==> config.mk <==
export PLATFORM = ihp-sg13g2
export DESIGN_NAME = uart_boot_loader
export DESIGN_NICKNAME = d
export VERILOG_FILES = /design/src/rtl/boot_pkg.sv /design/src/rtl/uart_byte_reader.sv /design/src/rtl/uart_boot_loader.sv
export SDC_FILE = /design/constraint.sdc
export NUM_CORES = 1
export LEC_CHECK = 0
export BUFFER_PORTS_ARGS = -buffer_cell sg13g2_buf_4
export CAP_MARGIN = 20
export CORE_MARGIN = 20
export CORE_UTILIZATION = 45
export CTS_CLUSTER_SIZE = 5
export DETAILED_ROUTE_END_ITERATION = 6
export PLACE_DENSITY = 0.67
export SLEW_MARGIN = 20
export SYNTH_ARGS = -nofsm -noshare
export SYNTH_HDL_FRONTEND = slang
export SYNTH_HIERARCHICAL = 1
export SYNTH_SLANG_ARGS = --single-unit
==> constraint.sdc <==
create_clock -name clk -period 3 [get_ports clk]
set_input_delay 0.6 -clock clk [delete_from_list [all_inputs] [get_ports clk]]
set_output_delay 0.6 -clock clk [all_outputs]
set_load 0.1 [all_outputs]
==> src/rtl/boot_pkg.sv <==
// Shared types and constants for the UART boot loader.
package boot_pkg;

    typedef enum logic [2:0] {
        HDR   = 3'd0,
        DATA  = 3'd1,
        CSUM  = 3'd2,
        RUN   = 3'd3,
        ERROR = 3'd4
    } boot_state_e;

    localparam int         HDR_BYTES = 4;
    localparam logic [7:0] CSUM_INIT = 8'h00;
    // Byte counter value that completes a 32-bit word (header or payload)
    localparam logic [1:0] LAST_BYTE = 2'(HDR_BYTES - 1);

    // True while the loader is still consuming the frame
    function automatic logic is_loading(input boot_state_e st);
        logic busy;
        case (st)
            HDR, DATA, CSUM: busy = 1'b1;
            default:         busy = 1'b0;
        endcase
        return busy;
    endfunction

endpackage

==> src/rtl/uart_byte_reader.sv <==
// Pops one byte at a time from the RX FIFO and hands it to the loader FSM.
// A pop in cycle t presents the byte on byte_valid/byte_data in cycle t+1.
module uart_byte_reader (
    input  logic       clk,
    input  logic       rst_n,
    input  logic       enable,
    input  logic       uart_empty,
    input  logic [7:0] uart_in,
    output logic       uart_rdreq,
    output logic       byte_valid,
    output logic [7:0] byte_data
);

    logic pending_r;

    // Never pop while a byte is still in flight, so at most one byte per 2 cycles
    assign uart_rdreq = enable && !uart_empty && !pending_r;
    // The FIFO drives the popped byte one cycle after the pop
    assign byte_valid = pending_r;
    assign byte_data  = uart_in;

    // Track the outstanding pop; the byte is consumed in the cycle it lands
    always_ff @(posedge clk or negedge rst_n) begin
        if (!rst_n) begin
            pending_r <= 1'b0;
        end else begin
            pending_r <= uart_rdreq;
        end
    end

endmodule

==> src/rtl/uart_boot_loader.sv <==
// Boot loader: holds the CPU, loads a framed little-endian image from the
// UART RX FIFO into memory, verifies its XOR checksum, then releases the CPU.
module uart_boot_loader
    import boot_pkg::*;
#(
    parameter logic [31:0] BASE_ADDR = 32'h0000_0000,
    parameter int          MAX_WORDS = 4096
) (
    input  logic        clk,
    input  logic        rst_n,
    input  logic        uart_empty,
    input  logic [7:0]  uart_in,
    output logic        uart_rdreq,
    output logic        mem_we,
    output logic [31:0] mem_addr,
    output logic [31:0] mem_wdata,
    output logic        cpu_run,
    output logic        load_busy,
    output logic        load_error,
    output logic [15:0] words_loaded
);

    localparam logic [31:0] MAX_WORDS_C = 32'(MAX_WORDS);

    boot_state_e state_r, state_nxt_s;
    logic [1:0]  byte_cnt_r, byte_cnt_nxt_s;
    logic [31:0] word_r, word_nxt_s;
    logic [31:0] count_r, count_nxt_s;
    logic [15:0] idx_r, idx_nxt_s;
    logic [7:0]  csum_r, csum_nxt_s;
    logic [15:0] words_loaded_r, words_loaded_nxt_s;
    logic        mem_we_r, mem_we_nxt_s;
    logic [31:0] mem_addr_r, mem_addr_nxt_s;
    logic [31:0] mem_wdata_r, mem_wdata_nxt_s;
    logic        cpu_run_r, cpu_run_nxt_s;
    logic        load_error_r, load_error_nxt_s;
    logic        load_busy_r;

    logic        byte_valid_s;
    logic [7:0]  byte_data_s;
    logic [31:0] word_full_s;
    logic        word_done_s;

    uart_byte_reader u_reader (
        .clk        (clk),
        .rst_n      (rst_n),
        .enable     (load_busy_r),
        .uart_empty (uart_empty),
        .uart_in    (uart_in),
        .uart_rdreq (uart_rdreq),
        .byte_valid (byte_valid_s),
        .byte_data  (byte_data_s)
    );

    // Word as it stands once the incoming byte is shifted in (little-endian)
    assign word_full_s = {byte_data_s, word_r[31:8]};
    assign word_done_s = byte_valid_s && (byte_cnt_r == LAST_BYTE);

    // Next-state and next-output logic for the load sequencer
    always_comb begin
        state_nxt_s        = state_r;
        byte_cnt_nxt_s     = byte_cnt_r;
        word_nxt_s         = word_r;
        count_nxt_s        = count_r;
        idx_nxt_s          = idx_r;
        csum_nxt_s         = csum_r;
        words_loaded_nxt_s = words_loaded_r;
        mem_we_nxt_s       = 1'b0;
        mem_addr_nxt_s     = mem_addr_r;
        mem_wdata_nxt_s    = mem_wdata_r;
        cpu_run_nxt_s      = cpu_run_r;
        load_error_nxt_s   = load_error_r;

        if (byte_valid_s) begin
            byte_cnt_nxt_s = byte_cnt_r + 2'd1;
            word_nxt_s     = word_full_s;
        end else begin
            byte_cnt_nxt_s = byte_cnt_r;
        end

        case (state_r)
            HDR: begin
                if (word_done_s) begin
                    count_nxt_s = word_full_s;
                    if (word_full_s == 32'd0) begin
                        state_nxt_s = CSUM;
                    end else if (word_full_s > MAX_WORDS_C) begin
                        state_nxt_s      = ERROR;
                        load_error_nxt_s = 1'b1;
                    end else begin
                        state_nxt_s = DATA;
                    end
                end else begin
                    state_nxt_s = HDR;
                end
            end
            DATA: begin
                if (byte_valid_s) begin
                    csum_nxt_s = csum_r ^ byte_data_s;
                end else begin
                    csum_nxt_s = csum_r;
                end
                if (word_done_s) begin
                    mem_we_nxt_s       = 1'b1;
                    mem_addr_nxt_s     = BASE_ADDR + {14'h0000, idx_r, 2'b00};
                    mem_wdata_nxt_s    = word_full_s;
                    idx_nxt_s          = idx_r + 16'd1;
                    words_loaded_nxt_s = words_loaded_r + 16'd1;
                    if (({16'h0000, idx_r} + 32'd1) == count_r) begin
                        state_nxt_s = CSUM;
                    end else begin
                        state_nxt_s = DATA;
                    end
                end else begin
                    state_nxt_s = DATA;
                end
            end
            CSUM: begin
                if (byte_valid_s) begin
                    if (byte_data_s == csum_r) begin
                        state_nxt_s   = RUN;
                        cpu_run_nxt_s = 1'b1;
                    end else begin
                        state_nxt_s      = ERROR;
                        load_error_nxt_s = 1'b1;
                    end
                end else begin
                    state_nxt_s = CSUM;
                end
            end
            RUN: begin
                state_nxt_s = RUN;
            end
            ERROR: begin
                state_nxt_s = ERROR;
            end
            default: begin
                state_nxt_s      = ERROR;
                load_error_nxt_s = 1'b1;
            end
        endcase
    end

    // State, datapath and registered outputs
    always_ff @(posedge clk or negedge rst_n) begin
        if (!rst_n) begin
            state_r        <= HDR;
            byte_cnt_r     <= 2'd0;
            word_r         <= 32'h0000_0000;
            count_r        <= 32'h0000_0000;
            idx_r          <= 16'h0000;
            csum_r         <= CSUM_INIT;
            words_loaded_r <= 16'h0000;
            mem_we_r       <= 1'b0;
            mem_addr_r     <= 32'h0000_0000;
            mem_wdata_r    <= 32'h0000_0000;
            cpu_run_r      <= 1'b0;
            load_error_r   <= 1'b0;
            load_busy_r    <= 1'b0;
        end else begin
            state_r        <= state_nxt_s;
            byte_cnt_r     <= byte_cnt_nxt_s;
            word_r         <= word_nxt_s;
            count_r        <= count_nxt_s;
            idx_r          <= idx_nxt_s;
            csum_r         <= csum_nxt_s;
            words_loaded_r <= words_loaded_nxt_s;
            mem_we_r       <= mem_we_nxt_s;
            mem_addr_r     <= mem_addr_nxt_s;
            mem_wdata_r    <= mem_wdata_nxt_s;
            cpu_run_r      <= cpu_run_nxt_s;
            load_error_r   <= load_error_nxt_s;
            // Busy drops on the same edge as the terminal state is entered,
            // so no pop is issued in RUN or ERROR
            load_busy_r    <= is_loading(state_nxt_s);
        end
    end

    assign mem_we       = mem_we_r;
    assign mem_addr     = mem_addr_r;
    assign mem_wdata    = mem_wdata_r;
    assign cpu_run      = cpu_run_r;
    assign load_busy    = load_busy_r;
    assign load_error   = load_error_r;
    assign words_loaded = words_loaded_r;

endmodule

==> results of run 1 <==
worst max path at each step:
stage / startpoint / endpoint / slack [ns] / cells past startpoint
floorplan: uart_in[7] / state_r[0] / 1.21 / 9
global placement: uart_in[7] / state_r[0] / 1.13 / 8
detailed placement: idx_r[1] / state_r[1] / 1.08 / 7
CTS: idx_r[1] / state_r[1] / 1.07 / 7
global route: idx_r[1] / state_r[1] / 0.93 / 7
finish: idx_r[1] / state_r[1] / 1.08 / 7
power by group through the flow:
stage	Combinational [W]	Sequential, W	Clock (W)
2_1_floorplan	0.0000599	0.00281	0
3_3_place_gp	0.0000945	0.00281	0
3_5_place_dp	0.0000962	0.00281	0
4_1_cts	0.0000962	0.00279	0.00230
5_1_grt	0.000103	0.00279	0.00239
6_report	0.0000966	0.00279	0.00227
state kept, by name (all words and copies together) (netlist names):
name,flops
count_r,32
mem_wdata,32
word_r,24
idx_r,16
mem_addr,16
words_loaded,16
csum_r,8
state_r,3
byte_cnt_r,2
cpu_run,1
load_busy,1
load_error,1
mem_we,1
u_reader/byte_valid,1
cells in the mapped netlist (all sizes together):
| library cell | count |
|---|---|
| dfrbpq | 154 |
| mux2 | 103 |
| buf | 59 |
| xnor2 | 47 |
| nand2 | 30 |
| inv | 21 |
| nor4 | 20 |
| nor2 | 16 |
| nand3 | 15 |
| o21ai | 14 |
| xor2 | 14 |
| nand4 | 12 |
| nor2b | 12 |
| nor3 | 11 |
| a21oi | 7 |
| a22oi | 6 |
| and2 | 6 |
| and4 | 5 |
| nand2b | 5 |
| and3 | 4 |
| a221oi | 3 |
| nand3b | 3 |
| or4 | 3 |
| a21o | 2 |
| or2 | 1 |
| tielo | 1 |
stage by stage:
step	cell area (µm²)	hold WS [ns]	power (W)	instances
after floorplan	12700	0.268	0.00287	589
after global placement	13700	0.273	0.00291	658
after detailed placement	13700	0.277	0.00291	658
after CTS	15300	0.287	0.00518	713
after global routing	15300	0.294	0.00528	713
final	15300	0.283	0.00516	713
cell families (layout without fill, tap and decap cells):
group / count (synthesis) / in the layout / share of synthesized area (%)
AND/OR/NAND/NOR: 143 / 143 / 10.9
buffers and inverters: 80 / 204 / 4.82
AO/OA/AOI/OAI: 32 / 32 / 2.57
multiplexers: 103 / 103 / 14.8
flip-flops: 154 / 154 / 59.8
XOR/XNOR: 61 / 61 / 7.02
other: 1 / 16 / 0.0575
cell type report:
cell class | instances | area share (%)
clock buffers | 49 | 9.85
tie cells | 16 | 0.760
repair buffers | 128 | 9.85
flip-flops and latches | 154 | 49.4
clock inverters | 6 | 0.214
multi-input cells | 339 | 29.2
inverters | 21 | 0.760
layer usage:
layer	track usage [%]	up-vias
Metal5	0	-
Metal4	0	0
Metal3	11.1	50
Metal2	17.2	2042
Metal1	-	2347
==> metrics, run 1 <==
status=complete, but fails checks; violated checks=max-fanout violations; power dissipated by switching net loads=0.000776 W; post-synthesis sequential element count=154; syn_area_per_cell=22.0 µm²; die boundary width=207 µm; warning count from the yosys run=4; Pwr Density=338 nW/µm²; sequential fraction of design power=54.1%; unrepaired setup endpoints after global routing=no; detailed-routed wire length on Metal3=9.42 mm; Final Slew Violations=0; endpoint type of the worst setup path=register; switching portion of total power=15.0%; # Taps=0; topmost layer with routed signal wires=Metal4; clk slew on worst S/H paths=0.03 ns; maximum clock path buffer count=3; Cell Rows=43; via count of the first global-routing pass=4855; cell taking the most area after synthesis=dfrbpq_1; Port Buffers=79; area of the die=43000 µm²; crit path kind=reg2reg; combined global-route utilization of all metal layers=6.91%; final global-route overflow total=0; worst reg-to-reg path cell count=7; combinational cell fraction of total power=1.9%; Metal4 Routed Length=275 µm; CP required=3.21 ns; gate family responsible for the most delay along the worst path=simple AND/OR/NAND/NOR gates; HP Start=idx_r[9]; root buffer cell=buf_8; TritonCTS clock tree=built; arrival time of the worst setup path=2.13 ns; DR DRC count=0; clock insertion delay at the later pin of the skew report=0.37 ns; pin count of the biggest net entering global routing=17; wire length of the first global-routing pass=33.7 mm; total via count after detailed routing=4439; violation count after the first detailed-route iteration=183; Die Ht=207 µm; post-route core utilization=56.2%; worst hold endpoint=idx_r[9]; number of buffer and inverter stages on the critical path=0; R2R Path Start=idx_r[1]; area of the multi-input gates=4450 µm²; fmax=522 MHz; critical register-to-register path endpoint=state_r[1]; static leakage=864 nW; largest cells by area after synthesis=dfrbpq_1, mux2_1, xnor2_1; Final Setup Violations=0; gate count after technology mapping=574; final critical path time including I/O delays and setup=1.92 ns; CP peak stage delay=0.34 ns; max-fanout violation count=1; Routed Wire Length=21.7 mm; setup TNS=0 ns; final cycle utilization of the critical path=63.9%; crit start category=register; fraction of layout cells with a size suffix above 1=18.9%; wl on Metal2=12.1 mm; total iterations of the first detailed-routing run=4; slowest library cell on the worst path=nand3_1; antenna violations before repair=0; PnR worst setup slack=1.08 ns; cts-stage hold buffer count=0; commonest non-fill, non-tap cells in the layout=dfrbpq_1, mux2_1, buf_4; Synth Cell Area=12600 µm²; number of failing hold endpoints at the final stage=0; CP dominant cell by count=nand4_1; slew at the pin closest to its max-slew limit=0.432 ns; Max Cap Violations=0; IO Count=96; Fillers=1373; Yosys cell types=33; slew margin rel.=82.8%; post-synthesis to final-layout area growth=21.1%; critical-path cell list=nand3_1, a22oi_1, nand4_1, or4_1, nor4_1, nand4_1, a221oi_1; Setup Fix Bufs, Post-CTS=0; PostCTS Resize Cnt=0; Sequential Area=7540 µm²; hold crit path type=reg2reg; Core ar.=27200 µm²; hpwl dp=16.5 mm; internal power contribution=0.00439 W; Reg2Reg Setup Slack=1.08 ns; count of nets left with antenna violations after detail routing=0; number of stages on the worst hold path=1; starting density of the core=46.5%; cts bufs inserted=49; most common cell after layout, fill and taps aside=dfrbpq_1; share of the yosys chip area belonging to registers=59.8%; number of vias per cell after detailed routing=6.23; maximum fanout along the worst path=8; Nets=720; placer congestion estimate=0.518; post-synth top area share=59.8%; clock share of power=44.1%; Worst VDD drop=24.2 mV; routed length per instance=30.5 µm; worst setup slack before clock tree synthesis=1.08 ns; Antenna Diode Count=0; number of sinks driven by the clock tree=154; number of H-tree levels=5; post-route clock skew=0.0121 ns
(Power assumes the default switching activity.)
==> inputs of run 2 (changes only) <==
- PLACE_DENSITY: 0.67 -> 0.7
- clock period: 3 -> 1.6 ns (I/O delays scaled with it)
==> run 2 against run 1 <==
Effect of this change:
- the run still ends with max-fanout violations unresolved
- non-clock buffer count up 51
- fmax up 24%
- sequential share of layout area down 1.4 points
==> metrics, run 2 (same netlist as run 1, synthesis figures left out) <==
wire length of the first global-routing pass=35.9 mm; wl on Metal2=13.0 mm; clk slew on worst S/H paths=0.03 ns; final design instance area without fill=15700 µm²; post-route core utilization=57.9%; violated checks=max-fanout violations; Pwr Density=617 nW/µm²; Cell Rows=43; DR DRC count=0; post-route clock skew=0.0150 ns; Final Slew Violations=0; # Taps=0; antenna violations before repair=0; status=complete, but fails checks; count of nets left with antenna violations after detail routing=0; TritonCTS clock tree=built; final worst hold slack=0.0928 ns; number of H-tree levels=5; maximum fanout along the worst path=2; root buffer cell=buf_8; post-synthesis to final-layout area growth=24.7%; instance count after placement with tap cells included=704; Die Ht=207 µm; final global-route overflow total=0; slew at the pin closest to its max-slew limit=0.404 ns; total via count after detailed routing=4680; Max Cap Violations=0; via count of the first global-routing pass=4994; clock insertion delay at the later pin of the skew report=0.38 ns; crit path kind=reg2reg; Worst VDD drop=51.3 mV; final critical path time including I/O delays and setup=1.55 ns; Antenna Diode Count=0; CP peak stage delay=0.25 ns; hold crit path type=in2reg; number of vias per cell after detailed routing=6.13; overall power consumption=0.00971 W; final cycle utilization of the critical path=96.9%; fmax=645 MHz; number of sinks driven by the clock tree=154; die boundary width=207 µm; fraction of layout cells with a size suffix above 1=19.8%; endpoint type of the worst setup path=register; maximum clock path buffer count=3; crit start category=register; cts-stage hold buffer count=0; commonest non-fill, non-tap cells in the layout=dfrbpq_1, mux2_1, buf_1; number of failing hold endpoints at the final stage=0; critical-path cell list=or4_1, nor4_2, nand4_1, or4_1, nor4_2, nand4_1, a221oi_1; detailed-routed wire length on Metal3=9.76 mm; final non-filler cell total=764; IO Count=96; Fillers=1332; unrepaired setup endpoints after global routing=yes; pin count of the biggest net entering global routing=17; cts bufs inserted=49; routed length per instance=30.7 µm; hpwl dp=17.6 mm; starting density of the core=46.5%; slowest library cell on the worst path=or4_1; Nets=771; violation count after the first detailed-route iteration=232; Port Buffers=79; placed cell area=14100 µm²; Routed Wire Length=23.4 mm; area of the die=43000 µm²; placer congestion estimate=0.515; gate family responsible for the most delay along the worst path=simple AND/OR/NAND/NOR gates; Metal4 Routed Length=678 µm; static leakage=842 nW; CP required=1.83 ns; arrival time of the worst setup path=1.78 ns; number of buffer and inverter stages on the critical path=0; Final Setup Violations=0; most common cell after layout, fill and taps aside=dfrbpq_1; total iterations of the first detailed-routing run=4; combined global-route utilization of all metal layers=7.40%; slew margin rel.=83.9%; max-fanout violation count=1; Core ar.=27200 µm²
-- run 2: cell types whose count changed in the layout (fill, tap and decap cells not counted) --
| cell | previous run | this run |
|---|---|---|
| buf_1 | 48 | 89 |
| buf_2 | 1 | 9 |
| buf_4 | 79 | 80 |
| buf_8 | 33 | 34 |
| dfrbpq_1 | 154 | 153 |
| dfrbpq_2 | 0 | 1 |
| nor3_1 | 10 | 9 |
| nor3_2 | 1 | 2 |
| nor4_1 | 18 | 14 |
| nor4_2 | 2 | 6 |
-- run 2: stage by stage --
step	TNS, ns	setup WS (ns)
3_5_place_dp	-0.447	-0.0461
3_3_place_gp	-0.0292	-0.0136
2_1_floorplan	0	0.0449
4_1_cts	0	0.0125
6_report	0	0.0494
5_1_grt	-0.105	-0.0512
-- run 2: where the power goes --
| group | internal, W | switching [W] | total [W] |
|---|---|---|---|
| sequential | 0.00522 | 0.0000111 | 0.00523 |
| clock | 0.00297 | 0.00130 | 0.00427 |
| combinational | 0.0000439 | 0.000157 | 0.000201 |
| total | 0.00824 | 0.00147 | 0.00971 |
-- run 2: area by class of cell --
| class | count | area [µm²] | share of cell area [%] |
|---|---|---|---|
| repair buffers | 179 | 1910 | 12.2 |
| flip-flops and latches | 154 | 7550 | 48.0 |
| inverters | 21 | 116 | 0.738 |
| tie cells | 16 | 116 | 0.738 |
| multi-input cells | 339 | 4510 | 28.6 |
| clock inverters | 6 | 32.7 | 0.208 |
| clock buffers | 49 | 1500 | 9.56 |
-- run 2: routing by layer --
layer | up-vias | GRT usage [%] | share of wire, %
Metal5 | - | 0 | 0.017
Metal2 | 2135 | 19.4 | 55
Metal4 | 2 | 0.0418 | 2.9
Metal1 | 2448 | - | -
Metal3 | 95 | 11.1 | 42
-- run 2: worst reg2reg max path, delay by kind of cell, from the launching register on --
kind	cells	stage delay, ns
AO/OA/AOI/OAI	1	0.16
flip-flops	1	0.17
AND/OR/NAND/NOR	6	1.10
-- run 2: what timing repair did --
item                       4_1_cts  5_1_grt
setup buffers                    0        5
setup endpoints to repair       13       14
gates cloned                     0        0
pin swaps                        0        3
gates resized for setup          5        4
-- run 2: worst paths after layout --
| check | depth (start not counted) | end | slack (ns) | from |
|---|---|---|---|---|
| worst max-delay path | 7 | state_r[1] | 0.05 | count_r[31] |
| worst min-delay path | 2 | u_reader/byte_valid | 0.09 | uart_empty |
| worst max register to register | 7 | state_r[1] | 0.05 | count_r[31] |
| worst min register to register | 2 | u_reader/byte_valid | 0.29 | load_busy |
| max in group asynchronous | 3 | word_r[20] | 0.93 | rst_n |
| min in group asynchronous | 2 | idx_r[1] | 0.30 | rst_n |
